The PDK used here is IHP SG13G2 with a modified .lib file: the timing, capacitance and power values were changed, while the .lef, .gds and wire RC files are unchanged. All results below are for the modified .lib, and differ from what the original PDK gives.

--- src/rtl/mem_access_ctrl.sv ---
// -----------------------------------------------------------------------------
// mem_access_ctrl
//
// MEM-stage data-memory access controller. It turns a load/store held by the
// MEM stage into a req/ack bus transaction and raises mem_stall_req while the
// access is outstanding. Load data comes back aligned and sign/zero extended.
//
// Ports
//   clk, rst_n          : clock (rising edge), asynchronous active-low reset
//   mem_en/we/size/     : access from the MEM stage (size 11 behaves as word)
//   mem_signed/addr/wdata
//   bus_req/we/addr/    : request side of the data bus; bus_req is held until
//   bus_be/bus_wdata      bus_ack or until the timeout abort
//   bus_ack/bus_rdata   : one-cycle completion pulse and the read word
//   mem_stall_req       : freeze request to the stall controller
//   mem_rdata           : last captured load result (0 for stores / aborts)
//   mem_done            : access completes this cycle
//   addr_err            : misaligned access (combinational, never issued)
//   bus_err             : timeout abort, valid together with mem_done
// -----------------------------------------------------------------------------
module mem_access_ctrl #(
    parameter int TIMEOUT_CYCLES = 64,
    parameter int CNT_W          = 7
) (
    input  logic        clk,
    input  logic        rst_n,
    input  logic        mem_en,
    input  logic        mem_we,
    input  logic [1:0]  mem_size,
    input  logic        mem_signed,
    input  logic [31:0] mem_addr,
    input  logic [31:0] mem_wdata,
    output logic        bus_req,
    output logic        bus_we,
    output logic [31:0] bus_addr,
    output logic [3:0]  bus_be,
    output logic [31:0] bus_wdata,
    input  logic        bus_ack,
    input  logic [31:0] bus_rdata,
    output logic        mem_stall_req,
    output logic [31:0] mem_rdata,
    output logic        mem_done,
    output logic        addr_err,
    output logic        bus_err
);

    typedef enum logic [1:0] {
        S_IDLE = 2'd0,
        S_REQ  = 2'd1,
        S_DONE = 2'd2
    } state_t;

    state_t           r_state;
    state_t           w_state_next;
    logic [CNT_W-1:0] r_cnt;
    logic [CNT_W-1:0] w_cnt_next;

    // Registered copy of the access so the load extract does not depend on
    // the MEM-stage inputs staying stable through REQ.
    logic             r_bus_we;
    logic [31:0]      r_bus_addr;
    logic [3:0]       r_bus_be;
    logic [31:0]      r_bus_wdata;
    logic [1:0]       r_addr_lo;
    logic [1:0]       r_size;
    logic             r_signed;
    logic [31:0]      r_rdata;
    logic             r_bus_err;

    logic             w_is_half;
    logic             w_is_word;
    logic             w_addr_err;
    logic             w_accept;
    logic             w_timeout;
    logic             w_capture;
    logic             w_cap_err;
    logic [3:0]       w_be;
    logic [31:0]      w_wdata;
    logic [31:0]      w_shifted;
    logic [31:0]      w_load;

    // ------------------------------------------------------------------
    // Access decode
    // ------------------------------------------------------------------
    assign w_is_half  = (mem_size == 2'b01);
    assign w_is_word  = mem_size[1];             // 10 and 11 are both word
    assign w_addr_err = mem_en & ((w_is_half & mem_addr[0]) |
                                  (w_is_word & (mem_addr[1:0] != 2'b00)));
    assign w_accept   = mem_en & ~w_addr_err;
    assign w_timeout  = (r_cnt == CNT_W'(TIMEOUT_CYCLES - 1));

    always_comb begin
        w_be    = 4'b1111;
        w_wdata = mem_wdata;
        if (mem_size == 2'b00) begin
            w_be    = 4'b0001 << mem_addr[1:0];
            w_wdata = {4{mem_wdata[7:0]}};
        end else if (w_is_half) begin
            w_be    = mem_addr[1] ? 4'b1100 : 4'b0011;
            w_wdata = {2{mem_wdata[15:0]}};
        end
    end

    // Load extract: bring the addressed lane down to bit 0, then extend.
    assign w_shifted = bus_rdata >> {r_addr_lo, 3'b000};

    always_comb begin
        w_load = w_shifted;
        if (r_size == 2'b00) begin
            w_load = {{24{r_signed & w_shifted[7]}}, w_shifted[7:0]};
        end else if (r_size == 2'b01) begin
            w_load = {{16{r_signed & w_shifted[15]}}, w_shifted[15:0]};
        end
    end

    // ------------------------------------------------------------------
    // FSM: state register
    // ------------------------------------------------------------------
    always_ff @(posedge clk or negedge rst_n) begin
        if (!rst_n) begin
            r_state <= S_IDLE;
            r_cnt   <= '0;
        end else begin
            r_state <= w_state_next;
            r_cnt   <= w_cnt_next;
        end
    end

    // ------------------------------------------------------------------
    // FSM: next state and outputs
    // ------------------------------------------------------------------
    always_comb begin
        w_state_next  = r_state;
        w_cnt_next    = r_cnt;
        w_capture     = 1'b0;
        w_cap_err     = 1'b0;
        bus_req       = 1'b0;
        mem_stall_req = 1'b0;
        mem_done      = 1'b0;
        bus_err       = 1'b0;
        case (r_state)
            S_IDLE: begin
                // Stall in the same cycle so MEM/EX hold the inputs for us.
                mem_stall_req = w_accept;
                if (w_accept) begin
                    w_state_next = S_REQ;
                    w_cnt_next   = '0;
                end
            end
            S_REQ: begin
                bus_req       = 1'b1;
                mem_stall_req = 1'b1;
                w_cnt_next    = r_cnt + CNT_W'(1);
                // Ack wins over a timeout landing on the same cycle.
                if (bus_ack) begin
                    w_state_next = S_DONE;
                    w_capture    = 1'b1;
                end else if (w_timeout) begin
                    w_state_next = S_DONE;
                    w_capture    = 1'b1;
                    w_cap_err    = 1'b1;
                end
            end
            S_DONE: begin
                mem_done     = 1'b1;
                bus_err      = r_bus_err;
                w_state_next = S_IDLE;
            end
            default: begin
                w_state_next = S_IDLE;
            end
        endcase
    end

    // ------------------------------------------------------------------
    // Bus request registers and result register
    // ------------------------------------------------------------------
    always_ff @(posedge clk or negedge rst_n) begin
        if (!rst_n) begin
            r_bus_we    <= 1'b0;
            r_bus_addr  <= '0;
            r_bus_be    <= '0;
            r_bus_wdata <= '0;
            r_addr_lo   <= '0;
            r_size      <= '0;
            r_signed    <= 1'b0;
            r_rdata     <= '0;
            r_bus_err   <= 1'b0;
        end else begin
            if (r_state == S_IDLE && w_accept) begin
                r_bus_we    <= mem_we;
                r_bus_addr  <= {mem_addr[31:2], 2'b00};
                r_bus_be    <= w_be;
                r_bus_wdata <= w_wdata;
                r_addr_lo   <= mem_addr[1:0];
                r_size      <= mem_size;
                r_signed    <= mem_signed;
            end
            if (w_capture) begin
                r_rdata   <= (w_cap_err || r_bus_we) ? 32'h0 : w_load;
                r_bus_err <= w_cap_err;
            end
        end
    end

    assign bus_we    = r_bus_we;
    assign bus_addr  = r_bus_addr;
    assign bus_be    = r_bus_be;
    assign bus_wdata = r_bus_wdata;
    assign mem_rdata = r_rdata;
    assign addr_err  = w_addr_err;

endmodule
--- config.mk ---
export PLATFORM = ihp-sg13g2
export DESIGN_NAME = mem_access_ctrl
export DESIGN_NICKNAME = d
export VERILOG_FILES = /design/src/rtl/mem_access_ctrl.sv
export SDC_FILE = /design/constraint.sdc
export NUM_CORES = 1
export LEC_CHECK = 0
export BUFFER_PORTS_ARGS = -buffer_cell sg13g2_buf_4
export CAP_MARGIN = 40
export CORE_UTILIZATION = 47
export CTS_BUF_LIST = sg13g2_buf_2
export DETAILED_ROUTE_END_ITERATION = 10
export GPL_TIMING_DRIVEN = 0
export LIB_FILES = /design/modified/sg13g2_stdcell_typ_1p20V_25C.lib
export PLACE_DENSITY_LB_ADDON = 0.12
export SLEW_MARGIN = 40
export SYNTH_ARGS = -nofsm -noshare
export SYNTH_HDL_FRONTEND = slang
export SYNTH_SLANG_ARGS = --single-unit
export TNS_END_PERCENT = 20
--- constraint.sdc ---
create_clock -name clk -period 2.1 [get_ports clk]
set_input_delay 0.42 -clock clk [delete_from_list [all_inputs] [get_ports clk]]
set_output_delay 0.42 -clock clk [all_outputs]
set_load 0.005 [all_outputs]
--- ihp-sg13g2_excerpts/config.mk ---
# From ihp-sg13g2/config.mk (excerpt)
# The design's config.mk overrides what is set with ?=.
export DONT_USE_CELLS += \
sg13g2_lgcp_1 \
sg13g2_sighold \
sg13g2_slgcp_1 \
sg13g2_dfrbp_2
export IO_PLACER_V ?= Metal2
export IO_PLACER_H ?= Metal3
export CORE_MARGIN ?= 17.5
export PLACE_DENSITY ?= 0.65
export MIN_ROUTING_LAYER    ?= Metal2
export MAX_ROUTING_LAYER    ?= Metal5
--- ihp-sg13g2_excerpts/tech.lef ---
# From ihp-sg13g2/lef/sg13g2_tech.lef (excerpt)
LAYER Metal2
  TYPE ROUTING ;
  DIRECTION VERTICAL ;
  PITCH 0.48 ;
  WIDTH 0.20 ;
END Metal2
LAYER Metal3
  TYPE ROUTING ;
  DIRECTION HORIZONTAL ;
  PITCH 0.42 ;
  WIDTH 0.20 ;
END Metal3
LAYER Metal4
  TYPE ROUTING ;
  DIRECTION VERTICAL ;
  PITCH 0.48 ;
  WIDTH 0.20 ;
END Metal4
LAYER Metal5
  TYPE ROUTING ;
  DIRECTION HORIZONTAL ;
  PITCH 0.42 ;
  WIDTH 0.20 ;
END Metal5
# From ihp-sg13g2/lef/sg13g2_stdcell.lef (excerpt)
SITE CoreSite
  CLASS CORE ;
  SIZE 0.48 BY 3.78 ;
END CoreSite
--- ihp-sg13g2_excerpts/setRC.tcl ---
# From ihp-sg13g2/setRC.tcl (excerpt)
# kohm/um and pF/um, for estimates until the routed wires are extracted.
set_layer_rc -layer Metal2 -resistance 2.53519E-03 -capacitance 1.69121E-04
set_layer_rc -layer Metal3 -resistance 1.54329E-03 -capacitance 1.82832E-04
set_layer_rc -layer Metal4 -resistance 6.31424E-04 -capacitance 1.66454E-04
set_layer_rc -layer Metal5 -resistance 6.84051E-04 -capacitance 8.57431E-05
set_wire_rc -signal -resistance 2.07259E-03 -capacitance 1.73072E-04
set_wire_rc -clock -resistance 2.48603E-03 -capacitance 1.44812E-04
--- ihp-sg13g2_excerpts/modified/cells.lib ---
/* Modified .lib (not the original IHP SG13G2 values) */
/* Excerpt of the modified library that the flow read. Cells: for some kinds of gate, the type with
   the most total area after synthesis of run 1. Some cells of the worst setup path after layout of
   run 1 are included. Some of that path's arcs have their delay table, with only the index points
   near the path's slews and loads. Further tables are examples, with their first few index points
   only. Other cells, attributes and tables are omitted. */
/* /design/modified/sg13g2_stdcell_typ_1p20V_25C.lib (modified) */
library (sg13g2_stdcell_typ_1p20V_25C) {
  delay_model : table_lookup;
  capacitive_load_unit (1,pf);
  leakage_power_unit : "1pW";
  time_unit : "1ns";
  voltage_unit : "1V";
  nom_voltage : 1.2;
  power_lut_template (POWER_7x7ds1) {
    variable_1 : input_transition_time;
    variable_2 : total_output_net_capacitance;
  }
  lu_table_template (TIMING_DELAY_7x7ds1) {
    variable_1 : input_net_transition;
    variable_2 : total_output_net_capacitance;
  }
  power_lut_template (passive_POWER_7x1ds1) {
    variable_1 : input_transition_time;
  }
  cell (sg13g2_a21oi_1) {
    area : 9.072;
    cell_leakage_power : 169.426;
    pin (Y) {
      direction : "output";
      function : "!((A1*A2)+B1)";
      timing () {
        related_pin : "A1";
        timing_sense : negative_unate;
        timing_type : combinational;
        cell_rise (TIMING_DELAY_7x7ds1) {
          index_1 ("0.0186, 0.0966");
          index_2 ("0.001, 0.0234, 0.039");
          values ( \
            "0.0675507, 0.257332, 0.38698", \
            "0.104613, 0.304073, 0.434331" \
          );
        }
      }
      internal_power () {
        related_pin : "B1";
        rise_power (POWER_7x7ds1) {
          index_1 ("0.0186, 0.0966, 0.174");
          index_2 ("0.001, 0.0234, 0.039");
          values ( \
            "0.00242526, 0.00290915, 0.00286451", \
            "0.00236097, 0.00264001, 0.00269195", \
            "0.00252751, 0.00255723, 0.00262158" \
          );
        }
      }
    }
    pin (A1) {
      direction : "input";
      capacitance : 0.00316462;
    }
    pin (A2) {
      direction : "input";
      capacitance : 0.00320196;
    }
    pin (B1) {
      direction : "input";
      capacitance : 0.0030222;
    }
  }
  cell (sg13g2_and2_1) {
    area : 9.072;
    cell_leakage_power : 224.304;
    pin (X) {
      direction : "output";
      function : "(A*B)";
      timing () {
        related_pin : "A";
        timing_sense : positive_unate;
        timing_type : combinational;
        cell_rise (TIMING_DELAY_7x7ds1) {
          index_1 ("0.0186, 0.0966");
          index_2 ("0.001, 0.0234, 0.039");
          values ( \
            "0.0974573, 0.198571, 0.262814", \
            "0.144776, 0.24732, 0.311452" \
          );
        }
      }
    }
    pin (A) {
      direction : "input";
      capacitance : 0.00287309;
    }
    pin (B) {
      direction : "input";
      capacitance : 0.00286582;
    }
  }
  cell (sg13g2_buf_2) {
    area : 9.072;
    cell_leakage_power : 395.768;
    pin (X) {
      direction : "output";
      function : "A";
    }
    pin (A) {
      direction : "input";
      capacitance : 0.00261926;
    }
  }
  cell (sg13g2_buf_8) {
    area : 23.5872;
    pin (X) {
      direction : "output";
      function : "A";
      timing () {
        related_pin : "A";
        timing_sense : positive_unate;
        timing_type : combinational;
        cell_fall (TIMING_DELAY_7x7ds1) {
          index_1 ("0.0186, 0.0966, 0.174, 0.3294");
          index_2 ("0.001, 0.1872, 0.312");
          values ( \
            "0.106539, 0.217307, 0.27767", \
            "0.169335, 0.282147, 0.342612", \
            "0.211144, 0.327613, 0.388103", \
            "0.271539, 0.39627, 0.456861" \
          );
        }
      }
    }
    pin (A) {
      direction : "input";
      capacitance : 0.00856578;
    }
  }
  cell (sg13g2_dfrbpq_1) {
    area : 48.9888;
    cell_leakage_power : 719.828;
    pin (Q) {
      direction : "output";
      function : "IQ";
    }
    pin (CLK) {
      direction : "input";
      capacitance : 0.00351749;
      internal_power () {
        rise_power (passive_POWER_7x1ds1) {
          index_1 ("0.0186, 0.0966, 0.174");
          values ( \
            "0.0114887, 0.0110869, 0.0111144" \
          );
        }
      }
    }
    pin (D) {
      direction : "input";
      capacitance : 0.00180292;
    }
    pin (RESET_B) {
      direction : "input";
      capacitance : 0.00646006;
    }
    ff (IQ,IQN) {
      clear : "RESET_B'";
      clocked_on : "CLK";
      next_state : "D";
    }
  }
  cell (sg13g2_dfrbpq_2) {
    area : 50.8032;
    pin (Q) {
      direction : "output";
      function : "IQ";
      timing () {
        related_pin : "CLK";
        timing_sense : non_unate;
        timing_type : rising_edge;
        cell_fall (TIMING_DELAY_7x7ds1) {
          index_1 ("0.0186, 0.0966");
          index_2 ("0.001, 0.0468");
          values ( \
            "0.206827, 0.28417", \
            "0.253423, 0.330676" \
          );
        }
      }
    }
    pin (CLK) {
      direction : "input";
      capacitance : 0.00352941;
    }
    pin (D) {
      direction : "input";
      capacitance : 0.00180757;
    }
    pin (RESET_B) {
      direction : "input";
      capacitance : 0.00651601;
    }
    ff (IQ,IQN) {
      clear : "RESET_B'";
      clocked_on : "CLK";
      next_state : "D";
    }
  }
  cell (sg13g2_inv_1) {
    area : 5.4432;
    cell_leakage_power : 70.5636;
    pin (Y) {
      direction : "output";
      function : "!(A)";
      timing () {
        related_pin : "A";
        timing_sense : negative_unate;
        timing_type : combinational;
        cell_rise (TIMING_DELAY_7x7ds1) {
          index_1 ("0.0186, 0.0966");
          index_2 ("0.001, 0.0234");
          values ( \
            "0.0215929, 0.0891417", \
            "0.0418251, 0.133748" \
          );
        }
      }
    }
    pin (A) {
      direction : "input";
      capacitance : 0.00324022;
    }
  }
  cell (sg13g2_mux2_1) {
    area : 18.144;
    cell_leakage_power : 591.214;
    pin (X) {
      direction : "output";
      function : "(!S*A0)+(S*A1)";
      timing () {
        related_pin : "A0";
        timing_sense : positive_unate;
        timing_type : combinational;
        cell_rise (TIMING_DELAY_7x7ds1) {
          index_1 ("0.0186, 0.0966");
          index_2 ("0.001, 0.0234, 0.039");
          values ( \
            "0.147749, 0.279819, 0.362833", \
            "0.214164, 0.346856, 0.430052" \
          );
        }
      }
      internal_power () {
        related_pin : "S";
        rise_power (POWER_7x7ds1) {
          index_1 ("0.0186, 0.0966, 0.174");
          index_2 ("0.001, 0.0234");
          values ( \
            "0.008986, 0.0093628", \
            "0.00889558, 0.00925326", \
            "0.00886469, 0.00915228" \
          );
        }
      }
    }
    pin (A0) {
      direction : "input";
      capacitance : 0.00333666;
    }
    pin (A1) {
      direction : "input";
      capacitance : 0.00346153;
    }
    pin (S) {
      direction : "input";
      capacitance : 0.00606037;
    }
  }
  cell (sg13g2_nand2_1) {
    area : 7.2576;
    cell_leakage_power : 180.365;
    pin (Y) {
      direction : "output";
      function : "!(A*B)";
      timing () {
        related_pin : "A";
        timing_sense : negative_unate;
        timing_type : combinational;
        cell_rise (TIMING_DELAY_7x7ds1) {
          index_1 ("0.0186, 0.0966");
          index_2 ("0.001, 0.0234");
          values ( \
            "0.0293062, 0.11205", \
            "0.0563802, 0.167072" \
          );
        }
      }
    }
    pin (A) {
      direction : "input";
      capacitance : 0.00378057;
    }
    pin (B) {
      direction : "input";
      capacitance : 0.00390134;
    }
  }
  cell (sg13g2_nor2_2) {
    area : 10.8864;
    pin (Y) {
      direction : "output";
      function : "!(A+B)";
      timing () {
        related_pin : "A";
        timing_sense : negative_unate;
        timing_type : combinational;
        cell_fall (TIMING_DELAY_7x7ds1) {
          index_1 ("0.3294, 0.6408");
          index_2 ("0.001, 0.0234");
          values ( \
            "0.13061, 0.255255", \
            "0.17134, 0.347431" \
          );
        }
      }
    }
    pin (A) {
      direction : "input";
      capacitance : 0.00771842;
    }
    pin (B) {
      direction : "input";
      capacitance : 0.00745375;
    }
  }
  cell (sg13g2_nor2b_1) {
    area : 9.072;
    cell_leakage_power : 191.479;
    pin (Y) {
      direction : "output";
      function : "!(A+!B_N)";
    }
    pin (A) {
      direction : "input";
      capacitance : 0.00388823;
    }
    pin (B_N) {
      direction : "input";
      capacitance : 0.00301369;
    }
  }
  cell (sg13g2_nor3_2) {
    area : 16.3296;
    pin (Y) {
      direction : "output";
      function : "!(A+B+C)";
      timing () {
        related_pin : "C";
        timing_sense : negative_unate;
        timing_type : combinational;
        cell_rise (TIMING_DELAY_7x7ds1) {
          index_1 ("0.0186, 0.0966");
          index_2 ("0.001, 0.0468");
          values ( \
            "0.0736137, 0.403106", \
            "0.110549, 0.449714" \
          );
        }
      }
    }
    pin (A) {
      direction : "input";
      capacitance : 0.00766039;
    }
    pin (B) {
      direction : "input";
      capacitance : 0.00764989;
    }
    pin (C) {
      direction : "input";
      capacitance : 0.00741056;
    }
  }
  cell (sg13g2_o21ai_1) {
    area : 9.072;
    cell_leakage_power : 254.546;
    pin (Y) {
      direction : "output";
      function : "!((A1+A2)*B1)";
      timing () {
        related_pin : "A1";
        timing_sense : negative_unate;
        timing_type : combinational;
        cell_rise (TIMING_DELAY_7x7ds1) {
          index_1 ("0.0186, 0.0966");
          index_2 ("0.001, 0.0234, 0.039");
          values ( \
            "0.134351, 0.44949, 0.665278", \
            "0.19165, 0.514624, 0.730981" \
          );
        }
      }
    }
    pin (A1) {
      direction : "input";
      capacitance : 0.00414701;
    }
    pin (A2) {
      direction : "input";
      capacitance : 0.00410894;
    }
    pin (B1) {
      direction : "input";
      capacitance : 0.00394784;
    }
  }
  cell (sg13g2_or2_1) {
    area : 9.072;
    cell_leakage_power : 201.066;
    pin (X) {
      direction : "output";
      function : "(A+B)";
      timing () {
        related_pin : "A";
        timing_sense : positive_unate;
        timing_type : combinational;
        cell_rise (TIMING_DELAY_7x7ds1) {
          index_1 ("0.0186, 0.0966");
          index_2 ("0.001, 0.0234");
          values ( \
            "0.0856774, 0.185958", \
            "0.142166, 0.243243" \
          );
        }
      }
    }
    pin (A) {
      direction : "input";
      capacitance : 0.00254281;
    }
    pin (B) {
      direction : "input";
      capacitance : 0.00236603;
    }
  }
  cell (sg13g2_tielo) {
    area : 7.2576;
    cell_leakage_power : 69.4176;
    pin (L_LO) {
      direction : "output";
      function : "0";
    }
  }
  cell (sg13g2_xor2_1) {
    area : 14.5152;
    cell_leakage_power : 275.377;
    pin (X) {
      direction : "output";
      function : "(A^B)";
      timing () {
        related_pin : "A";
        timing_sense : non_unate;
        timing_type : combinational;
        cell_rise (TIMING_DELAY_7x7ds1) {
          index_1 ("0.0186, 0.0966, 0.174");
          index_2 ("0.001, 0.0234, 0.039");
          values ( \
            "0.0939619, 0.305067, 0.449653", \
            "0.139743, 0.358027, 0.503083", \
            "0.16776, 0.402608, 0.548878" \
          );
        }
      }
    }
    pin (A) {
      direction : "input";
      capacitance : 0.00545801;
    }
    pin (B) {
      direction : "input";
      capacitance : 0.00487883;
    }
  }
}
# results with the modified .lib
# The excerpt's cells in the synthesized netlist of run 1
[synth_cell_usage] lib_cell="dfrbpq_1" n=114 total_area_um2=5584.7
[synth_cell_usage] lib_cell="mux2_1" n=63 total_area_um2=1143.1
[synth_cell_usage] lib_cell="a21oi_1" n=66 total_area_um2=598.8
[synth_cell_usage] lib_cell="o21ai_1" n=63 total_area_um2=571.5
[synth_cell_usage] lib_cell="nand2_1" n=59 total_area_um2=428.2
[synth_cell_usage] lib_cell="nor2b_1" n=20 total_area_um2=181.4
[synth_cell_usage] lib_cell="inv_1" n=27 total_area_um2=147.0
[synth_cell_usage] lib_cell="buf_2" n=16 total_area_um2=145.2
[synth_cell_usage] lib_cell="and2_1" n=13 total_area_um2=117.9
[synth_cell_usage] lib_cell="xor2_1" n=2 total_area_um2=29.0
[synth_cell_usage] lib_cell="buf_8" n=1 total_area_um2=23.6
[synth_cell_usage] lib_cell="nor3_2" n=1 total_area_um2=16.3
[synth_cell_usage] lib_cell="nor2_2" n=1 total_area_um2=10.9
[synth_cell_usage] lib_cell="or2_1" n=1 total_area_um2=9.1
[synth_cell_usage] lib_cell="tielo" n=1 total_area_um2=7.3
[synth_cell_usage] lib_cell="types not in the excerpt (15)" n=83 total_area_um2=840.9
[synth_cell_usage] lib_cell="total" n=531 total_area_um2=9854.9

# Slew, load and delay along the final worst setup path of run 1
# With extracted wires. A load is pins plus wire; the timer also models wire resistance, so a delay can differ from the table's value at that load.
[layout_path_start] path_type="reg2out" launch_clk_at_ns=0.7874
[layout_path_arcs] lib_cell="dfrbpq_2" arc="CLK->Q" edges="rise->fall" wire_delay_in_ns=0.0000 in_slew_ns=0.0908 load_pF=0.0374 arc_delay_ns=0.3110 t_out_ns=1.0983
[layout_path_arcs] lib_cell="nor3_2" arc="C->Y" edges="fall->rise" wire_delay_in_ns=0.0004 in_slew_ns=0.0865 load_pF=0.0310 arc_delay_ns=0.3264 t_out_ns=1.4252
[layout_path_arcs] lib_cell="nor2_2" arc="A->Y" edges="rise->fall" wire_delay_in_ns=0.0006 in_slew_ns=0.3590 load_pF=0.0146 arc_delay_ns=0.2130 t_out_ns=1.6388
[layout_path_arcs] lib_cell="buf_8" arc="A->X" edges="fall->fall" wire_delay_in_ns=0.0002 in_slew_ns=0.1464 load_pF=0.0149 arc_delay_ns=0.2048 t_out_ns=1.8438
[layout_capture] t_arrival_ns=1.8441 t_required_ns=1.6800 setup_slack_ns=-0.1641

# results with the modified .lib
==> results of run 1 <==
[through the flow]
step	cell area, um^2	setup TNS (ns)
final	15600	-0.676
after global routing	15600	-2.29
after CTS	15000	-0.159
after detailed placement	13300	-131.15
after global placement	12900	-45.52
after floorplan	9910	-0.164
[placed cells by master (no fill, tap or decap), types with 20 or more instances in the layout]
cell and instances:
inv_1 40, buf_1 75, buf_4 213, mux2_1 63
a22oi_1 25, buf_8 20, o21ai_1 63, dlygate4sd3_1 63
buf_2 76, dfrbpq_1 105, nand2_1 57, a21oi_1 65
[layer usage]
metal,up-vias,share of wire,global-route usage
Metal5,-,0,0
Metal4,0,0.034,0.00238
Metal2,2614,0.54,0.304
Metal3,164,0.43,0.182
Metal1,2771,-,-
[tightest hold or removal path, cell delays in order]
cell and delay, ns:
buf_4 0.12, a21oi_1 0.12, o21ai_1 0.16
[power groups by stage]
stage               Sequential (mW)  Combinational (mW)  Clock, mW
global placement               4.47                1.92          0
CTS                            4.41                2.17      0.998
finish                         4.44                2.28       1.01
floorplan                      4.41               0.912          0
global route                   4.51                2.48       1.13
detailed placement             4.48                2.02          0
[state kept, by name, summed over array words and instances, names as in the netlist]
register and flops:
bus_addr 30, bus_be 4, bus_wdata 32, bus_we 1, mem_rdata 32, r_addr_lo 2
r_bus_err 1, r_cnt 7, r_signed 1, r_size 2, r_state 2
[kinds of logic after synthesis]
logic type	after synthesis	share of synthesized area
AO/OA/AOI/OAI	157	0.150
other	1	0.000736
multiplexers	64	0.120
XOR/XNOR	2	0.00295
flip-flops	114	0.567
AND/OR/NAND/NOR	127	0.107
buffers and inverters	66	0.0527
[final timing paths]
| path | from | endpoint | slack, ns | cells after the start |
|---|---|---|---|---|
| setup / recovery | r_state[0] | mem_stall_req | -0.16 | 3 |
| hold / removal | bus_rdata[29] | mem_rdata[29] | 0.07 | 3 |
| setup reg to reg | r_state[0] | r_cnt[1] | -0.16 | 10 |
| hold reg to reg | r_cnt[5] | r_cnt[5] | 0.41 | 2 |
| max in group asynchronous | rst_n | mem_rdata[16] | 0.01 | 5 |
| min in group asynchronous | rst_n | bus_wdata[31] | 0.27 | 2 |
[what timing repair did]
| action | 4_1_cts | 5_1_grt |
|---|---|---|
| resized for setup | 54 | 44 |
| hold buffers | 49 | 14 |
| endpoints found under the hold margin | 49 | 16 |
| setup buffers | 33 | 17 |
| endpoints found under the setup margin | 96 | 62 |
| pin swaps | 14 | 13 |
[area by class of cell]
cell class / count / share of cell area
sequential: 114 / 0.358
clock inverter: 14 / 0.00487
inverter: 28 / 0.00998
timing repair buffer: 369 / 0.326
multi-input combinational: 350 / 0.242
tie: 2 / 0.000928
buffer: 33 / 0.0300
clock buffer: 49 / 0.0284
==> results.txt, run 1 <==
The setup clock skew after layout is 0.0560 ns. The number of hold violations in the final report is 0. The die area came out at 32300 um^2.

The CTS clock-pin slew for the worst setup and hold paths came out at 0.09 ns. For this run, the register share of the synthesized area comes to 0.567. After filler insertion, the fill cell instance count of the layout stands at 787. The number of buffers and inverters on the critical path is 1.

The Metal3 routed wirelength came out at 12500 um. The proportion of power drawn by flip-flops and latches came out at 0.575. The last weighted congestion value of the routability-driven placer is 0.554. Of the total power, the share spent switching nets is 0.271. For this block, the initial DRC count from the detailed router was 349. The core region is 20200 um^2. Of the total power, combinational logic draws 0.295.

The required arrival time at the worst endpoint came out at 1.68 ns. The count of final max-slew check failures came out at 0. Counting every sink on the clock net gives 114. The routed wire length per instance is 30.6 um. The reported max-cap violation count is 0. The largest net degree at the start of global routing is 17. The die is 180 um wide. The synthesis-stage register bit count came out at 114. The achievable frequency is 442 MHz. The number of max-fanout violations in the final report came out at 1. The signal on the critical path passes through nor3_2 -> nor2_2 -> buf_8.

The clock buffer count from CTS came out at 49. The commonest cells after synthesis are dfrbpq_1 (114), a21oi_1 (66), mux2_1 (63), o21ai_1 (63), nand2_1 (59). The checks that failed: max-fanout violations, negative setup slack. The maximum fanout along the worst path came out at 7. The leakage component of the power came out at 726 nW. The total wirelength of the detailed-routed design is 29400 um. The utilization of the core after routing is 0.774.

The overall via count from detail_route is 5549. The data arrival time at the worst-slack endpoint is 1.84 ns. The final hold slack came out at 0.0736 ns. The synthesis warning total is 1. Setup repair after global routing could not meet its margin everywhere. The commonest register cell after synthesis is dfrbpq_1. The cell type with the largest total area after synthesis is dfrbpq_1. The wire length of the first global-routing pass came out at 42500 um. The most used standard cell by instance count after synthesis is dfrbpq_1. The number of iterations in the first detailed-routing pass came out at 4.

The share of the clock period used by the worst path after layout came out at 1.08. Counting I/O delays and the setup requirement, the final critical path takes 2.26 ns. The flow ran to the end, but the final reports show violations. The half-perimeter wire length after detailed placement is 21600 um. The switching power summed over all nets is 2.09 mW.

The internal cell power is 5.64 mW. The clock insertion delay at the later pin of the skew report is 0.82 ns. The count of mapped cells out of synthesis is 531.

The number of cells after detailed placement is 790. The worst setup path is launched from a register. The path class of the lowest-slack min-delay path is input pin to register. Dividing total power by cell area gives a power density of 494 nW/um^2.

The initialized floorplan defines 37 standard-cell rows. The worst slack at placement is -1.64 ns. The clock passes through at most 3 buffers. The number of antenna violations at the first check in global routing came out at 0. The final worst slack is -0.164 ns.

The biggest cell delay along the critical path came out at 0.33 ns. The count of unresolved DRC violations after routing came out at 0. The kind of cell with the highest combined delay along the critical path is simple AND/OR/NAND/NOR gates. The tap cell instance count is 0. The area growth from synthesis to final layout came out at 58.7%. The final standard cell count with taps included and fillers excluded is 959. The initial core utilization came out at 0.488.

Setup violations remaining at the end of the flow were counted as 6. The cell area that synthesis handed to floorplanning was 9860 um^2. The clock tree synthesis step divided the H-tree into 5 levels.

The total global routing overflow is 0. After detailed routing, the number of vias per cell comes to 5.79. The number of placed I/O pins is 210. The total number of nets in the final design is 1051. The fraction of final layout cells sized beyond drive strength 1 came out at 0.352. STA classifies the critical path endpoint as an output port. The post-route antenna net violation count is 0. IR analysis of the VDD net gives a maximum drop of 14800 uV. The average instance in the mapped netlist occupies 18.6 um^2. The number of distinct library cells after synthesis came out at 30. By area the synthesized netlist is led by dfrbpq_1 (57%), mux2_1 (12%), a21oi_1 (6.1%), o21ai_1 (5.8%), nand2_1 (4.3%). Across every metal layer, demand over resource in global routing totals 0.119.

The flip-flop and latch area came out at 5600 um^2. The number of global-route vias before repair is 5687. The count of input and output buffers is 206. The number of antenna cells inserted came out at 0.

The worst-case headroom to the max-slew limit came out at 0.796. The wire length on Metal2 is 15800 um. The cell sitting at the root of the clock tree is a buf_2.

The standard cell with the maximum stage delay on the critical path is nor3_2. The height of the die is 180 um. The post-layout total power came out at 7.73 mW.

The worst setup path is of the register to output port kind. The clock share of power is 0.130. Of the post-synthesis cell area, the dominant cell type holds 0.567.

In the final layout, the multi-input gates occupy 3790 um^2. TritonCTS built the clock tree. For the pin with the worst max-slew slack, the measured transition is 0.510 ns.

The routed length on Metal4 is 1010 um.
Power figures use the tool's default switching activity.
==> run 2: changes to the inputs <==
- CORE_MARGIN: unset -> 20
# results with the modified .lib
==> results.txt, run 2 (synthesis results as in run 1) <==
Status: finished with violations (unchanged). Violations in the final reports: max-fanout violations, negative setup slack (unchanged). The number of iterations in the first detailed-routing pass came out at 5 (was 4). The overall die width came out at 185 um (was 180 um). The data arrival time at the worst-slack endpoint came out at 1.87 ns (was 1.84 ns). The placement row count came to 37 (unchanged). The final critical-path required period came to 2.29 ns (was 2.26 ns).

The last weighted congestion value of the routability-driven placer is 0.572 (was 0.554). The commonest non-fill, non-tap cell in the layout is buf_4 (unchanged). The count of input and output buffers is 206 (unchanged). The CTS clock-pin slew for the worst setup and hold paths is 0.14 ns (was 0.09 ns). The power per standard cell area came to 497 nW/um^2 (was 494 nW/um^2).

The share of the clock period used by the worst path after layout came out at 1.09 (was 1.08). The initial core utilization came out at 0.488 (unchanged). The area growth from synthesis to final layout was 56.2% (was 58.7%). The global-route usage over all layers was 0.112 (was 0.119). The core region area came out at 20200 um^2 (unchanged). The total wirelength of the detailed-routed design is 29200 um (was 29400 um). The number of max-fanout violations in the final report is 1 (unchanged). The reported max-cap violation count is 0 (unchanged). The startpoint kind of the worst setup timing path is a register (unchanged).

Cell breakdown of the critical path: o21ai_1 -> nor2_1 -> buf_4 (was nor3_2 -> nor2_2 -> buf_8). The number of DRC violations after detailed-routing iteration 0 came to 404 (was 349). The count of final max-slew check failures came out at 0 (unchanged).

The required arrival time at the worst endpoint came out at 1.68 ns (about the same). The fraction of final layout cells sized beyond drive strength 1 is 0.345 (was 0.352). Commonest non-fill, non-tap cells in the layout: buf_4 (215), dfrbpq_1 (110), buf_1 (71) (was buf_4 (213), dfrbpq_1 (105), buf_2 (76)).

The type of the worst setup path was register to output port (unchanged). The via-per-instance ratio came to 5.79 (about the same). The total number of nets in the final design is 1037 (was 1051). The setup clock skew after layout is 0.0651 ns (was 0.0560 ns). The half-perimeter wire length after detailed placement came out at 21900 um (was 21600 um).

The master cell of the clock root buffer is buf_2 (unchanged). The number of antenna cells inserted came out at 0 (unchanged). The number of placed I/O pins is 210 (unchanged). The worst vdd rail ir drop came out at 7240 uV (was 14800 uV).

The total global routing overflow is 0 (unchanged). The buffer depth of the longest clock path came out at 3 (unchanged). The achievable frequency is 436 MHz (was 442 MHz). The biggest cell delay along the critical path came to 0.34 ns (was 0.33 ns). The number of global-route vias before repair is 5669 (was 5687).

The reg2reg setup slack came out at 0 ns (was -0.16 ns). The number of antenna violations at the first check in global routing came out at 0 (unchanged). The wire length on Metal2 is 15500 um (was 15800 um). The endpoint class of the critical path was an output port (unchanged). The routed length on Metal4 came out at 1170 um (was 1010 um). The path class of the lowest-slack min-delay path was input pin to register (unchanged). The Metal3 routed wirelength came out at 12500 um (about the same). The final worst slack is -0.194 ns (was -0.164 ns).

RSZ-0062 raised after global routing: yes (unchanged). The count of unresolved DRC violations after routing came out at 0 (unchanged). The clock sink count came to 114 (unchanged).

The highest metal layer used by the detailed router is Metal5 (was Metal4). The clock insertion delay at the later pin of the skew report was 0.82 ns (about the same). The clock buffer count from CTS is 49 (unchanged).

The number of hold violations in the final report came out at 0 (unchanged). The height of the die is 185 um (was 180 um). The worst-case headroom to the max-slew limit is 0.793 (was 0.796). The tap cell instance count is 0 (unchanged). The leakage component of the power came to 730 nW (was 726 nW).

The TritonCTS clock tree is built (unchanged). The transition time at the pin with the least slew margin is 0.519 ns (was 0.510 ns). The die area is 34200 um^2 (was 32300 um^2). The maximum fanout along the worst path was 6 (was 7).

The utilization of the core after routing came out at 0.762 (was 0.774). The routed wire length per instance came out at 30.9 um (was 30.6 um). The standard cell with the maximum stage delay on the critical path was dfrbpq_2 (was nor3_2). The post-layout total power came out at 7.65 mW (was 7.73 mW). The number of setup violations in the final report came to 4 (was 6). The largest net degree at the start of global routing was 17 (unchanged).

The overall via count from detail_route came to 5468 (was 5549). The deepest level of the CTS H-tree is 5 (unchanged). The post-route antenna net violation count was 0 (unchanged). The wire length of the first global-routing pass is 42200 um (was 42500 um).
## run 2: cell count changes in the layout (fill, tap and decap cells not counted), sizes merged
cell,previous run,this run
buf,388,376
dlygate4sd3,63,61
## run 2: timing repair
| action | 4_1_cts | 5_1_grt |
|---|---|---|
| setup buffers | 25 | 17 |
| hold buffers | 36 | 25 |
| endpoints found under the hold margin | 36 | 29 |
| gates cloned | 0 | 0 |
| pin swaps | 13 | 10 |
| resized for setup | 52 | 29 |
| setup endpoints to repair | 100 | 84 |
## run 2: final timing paths
check | start | endpoint | cells past startpoint
max in group asynchronous | rst_n | bus_addr[19] | 5
worst min-delay path | mem_wdata[22] | bus_wdata[22] | 3
worst max register to register | r_addr_lo[1] | mem_rdata[11] | 9
min in group asynchronous | rst_n | bus_wdata[5] | 2
worst max-delay path | r_state[0] | mem_stall_req | 3
worst min register to register | r_bus_err | r_bus_err | 2
## run 2: critical path: cells and delay by family (launching register included)
family                 cells  cell delay (ns)
AO/OA/AOI/OAI              1             0.21
buffers and inverters      1             0.27
flip-flops                 1             0.34
AND/OR/NAND/NOR            1             0.23
## run 2: layout make-up
cell class,count,area (um^2)
plain buffers,32,401
multi-input cells,350,3800
repair buffers,356,4910
clock inverters,14,76.2
clock buffers,49,445
fillers,805,4810
inverters,28,154
flip-flops and latches,114,5590
tie cells,2,14.5
## run 2: power breakdown
part,switching [mW],internal [mW]
clock network,0.670,0.338
logic,1.05,1.16
registers,0.346,4.08
## run 2: layer usage
metal   GRT usage  up-vias
Metal1          -     2736
Metal2      0.290     2535
Metal3      0.169      195
Metal4    0.00213        2
Metal5          0        -
## run 2: stage by stage
stage	instance area, um^2	instances	setup TNS, ns	worst slack [ns]	hold slack [ns]
after floorplan	9910	532	-0.164	-0.0190	0.347
after global placement	12900	738	-44.93	-0.490	0.372
final	15400	945	-0.334	-0.194	0.0755
after CTS	14800	909	-0.439	-0.160	0.00178
after global routing	15400	945	-3.61	-0.383	0.00551
after detailed placement	13300	789	-123.99	-1.55	0.380
==> run 3: changes to the inputs <==
- REMOVE_ABC_BUFFERS: unset -> 1
# results with the modified .lib
==> results.txt, run 3 (synthesis results as in run 1) <==
Status: finished with violations (unchanged). Violations in the final reports: max-fanout violations, negative setup slack (unchanged). The leakage component of the power came out at 735 nW (was 730 nW).

The worst slack at placement was -2.53 ns (was -1.55 ns). The share of the clock period used by the worst path after layout is 1.06 (was 1.09). The number of iterations in the first detailed-routing pass is 4 (was 5). The number of antenna cells inserted is 0 (unchanged). The count of input and output buffers came out at 207 (was 206).

The global-route usage over all layers came out at 0.107 (was 0.112). The number of DRC violations after detailed-routing iteration 0 came out at 276 (was 404). The utilization of the core after routing is 0.762 (about the same). Commonest non-fill, non-tap cells in the layout: buf_4 (215), dfrbpq_1 (108), a21oi_1 (65) (was buf_4 (215), dfrbpq_1 (110), buf_1 (71)).

The routed length on Metal4 came out at 637 um (was 1170 um). The final hold slack is 0.0823 ns (was 0.0755 ns). The standard cell with the maximum stage delay on the critical path is mux2_1 (was dfrbpq_2). The master cell of the clock root buffer is buf_2 (unchanged). The wire length of the first global-routing pass is 40600 um (was 42200 um). The placement row count came to 37 (unchanged). The core region area was 20200 um^2 (unchanged). The number of global-route vias before repair came to 5490 (was 5669). The path class of the lowest-slack min-delay path is input pin to register (unchanged). The initial core utilization is 0.488 (unchanged). Cell breakdown of the critical path: buf_4 -> buf_8 -> a21oi_2 -> o21ai_1 -> nand3b_1 -> buf_2 -> buf_2 -> buf_4 -> mux2_1 (was o21ai_1 -> nor2_1 -> buf_4). The achievable frequency is 448 MHz (was 436 MHz). The clock insertion delay at the later pin of the skew report is 0.80 ns (was 0.82 ns). The post-route antenna net violation count was 0 (unchanged). The biggest cell delay along the critical path is 0.39 ns (was 0.34 ns). The clock buffer count from CTS came out at 49 (unchanged). The final worst slack is -0.133 ns (was -0.194 ns). The total wirelength of the detailed-routed design is 28800 um (was 29200 um).

The fraction of final layout cells sized beyond drive strength 1 was 0.344 (was 0.345). The startpoint kind of the worst setup timing path was an input pin (was register). The data arrival time at the worst-slack endpoint is 2.85 ns (was 1.87 ns). The required arrival time at the worst endpoint came out at 2.72 ns (was 1.68 ns). The maximum fanout along the worst path is 8 (was 6). The endpoint class of the critical path is a register (was output port).

The wire length on Metal2 was 15500 um (about the same). The TritonCTS clock tree was built (unchanged). The height of the die is 185 um (unchanged). The clock sink count came out at 114 (unchanged). The number of max-fanout violations in the final report came out at 1 (unchanged). RSZ-0062 raised after global routing: yes (unchanged). The power per standard cell area came out at 497 nW/um^2 (about the same). The number of antenna violations at the first check in global routing came out at 0 (unchanged). The final critical-path required period is 2.23 ns (was 2.29 ns).

The count of unresolved DRC violations after routing is 0 (unchanged). The area growth from synthesis to final layout is 56.3% (was 56.2%). The total number of nets in the final design came out at 1024 (was 1037). The die area came to 34200 um^2 (unchanged).

The overall die width came out at 185 um (unchanged). The type of the worst setup path is input pin to register (was register to output port). The routed wire length per instance came out at 30.9 um (about the same). The worst vdd rail ir drop is 5070 uV (was 7240 uV). The reported max-cap violation count is 0 (unchanged). The count of final max-slew check failures came out at 0 (unchanged). The overall via count from detail_route was 5343 (was 5468). The number of placed I/O pins is 210 (unchanged). The deepest level of the CTS H-tree came out at 5 (unchanged). The last weighted congestion value of the routability-driven placer came out at 0.581 (was 0.572).

The Metal3 routed wirelength was 12700 um (was 12500 um). The number of hold violations in the final report came out at 0 (unchanged). The total global routing overflow came to 0 (unchanged).

The setup clock skew after layout is 0.0509 ns (was 0.0651 ns). The buffer depth of the longest clock path came out at 3 (unchanged). The commonest non-fill, non-tap cell in the layout is buf_4 (unchanged).

The CTS clock-pin slew for the worst setup and hold paths came out at 0.10 ns (was 0.14 ns). The worst-case headroom to the max-slew limit came out at 0.803 (was 0.793). The via-per-instance ratio is 5.73 (was 5.79). The transition time at the pin with the least slew margin is 0.493 ns (was 0.519 ns). The largest net degree at the start of global routing came to 17 (unchanged). The tap cell instance count came out at 0 (unchanged).

The half-perimeter wire length after detailed placement came to 20600 um (was 21900 um). The number of setup violations in the final report came out at 18 (was 4).
-- run 3: critical path, delay by kind of cell --
family | cells | cell delay, ns
buffers and inverters | 5 | 1.28
muxes | 1 | 0.39
and+or+nand+nor | 1 | 0.25
AOI/OAI and AO/OA | 2 | 0.52
-- run 3: what timing repair did --
item,4_1_cts,5_1_grt
hold buffers,43,20
endpoints found under the setup margin,116,82
endpoints found under the hold margin,43,21
gates resized for setup,76,34
pin swaps,9,14
setup buffers,15,23
-- run 3: where the power goes --
group	switching (mW)	internal (mW)	total (mW)
combinational	1.03	1.16	2.19
clock	0.684	0.338	1.02
sequential	0.352	4.08	4.43
total	2.07	5.58	7.65
-- run 3: metrics by stage --
| stage | cell area (um^2) | setup TNS [ns] | power, mW | cells |
|---|---|---|---|---|
| finish | 15400 | -1.29 | 7.65 | 932 |
| global route | 15400 | -5.09 | 8.02 | 932 |
| CTS | 14700 | -0.198 | 7.50 | 890 |
| detailed placement | 13000 | -182.77 | 6.45 | 773 |
| global placement | 12500 | -528.26 | 6.51 | 701 |
| floorplan | 9500 | -328.14 | 5.39 | 494 |
-- run 3: final cells by class --
class,instances,area [um^2]
Sequential cell,114,5600
Timing Repair Buffer,375,5320
Fill cell,801,4800
Multi-Input combinational cell,350,3790
Clock buffer,49,445
Inverter,28,160
Clock inverter,14,76.2
Tie cell,2,14.5
-- run 3: per-layer routing --
metal	track usage	share of wire
Metal4	0.000930	0.022
Metal3	0.168	0.44
Metal2	0.270	0.54
Metal5	0	0
-- run 3: worst paths after layout --
check | cells past startpoint | slack, ns | startpoint | endpoint
worst max-delay path | 9 | -0.13 | mem_size[0] | bus_addr[4]
worst min-delay path | 3 | 0.08 | mem_wdata[28] | bus_wdata[28]
worst max register to register | 7 | -0.09 | r_state[0] | bus_addr[4]
worst min register to register | 2 | 0.42 | r_bus_err | r_bus_err
max in group asynchronous | 4 | 0.61 | rst_n | mem_rdata[28]
min in group asynchronous | 2 | 0.23 | rst_n | mem_rdata[2]
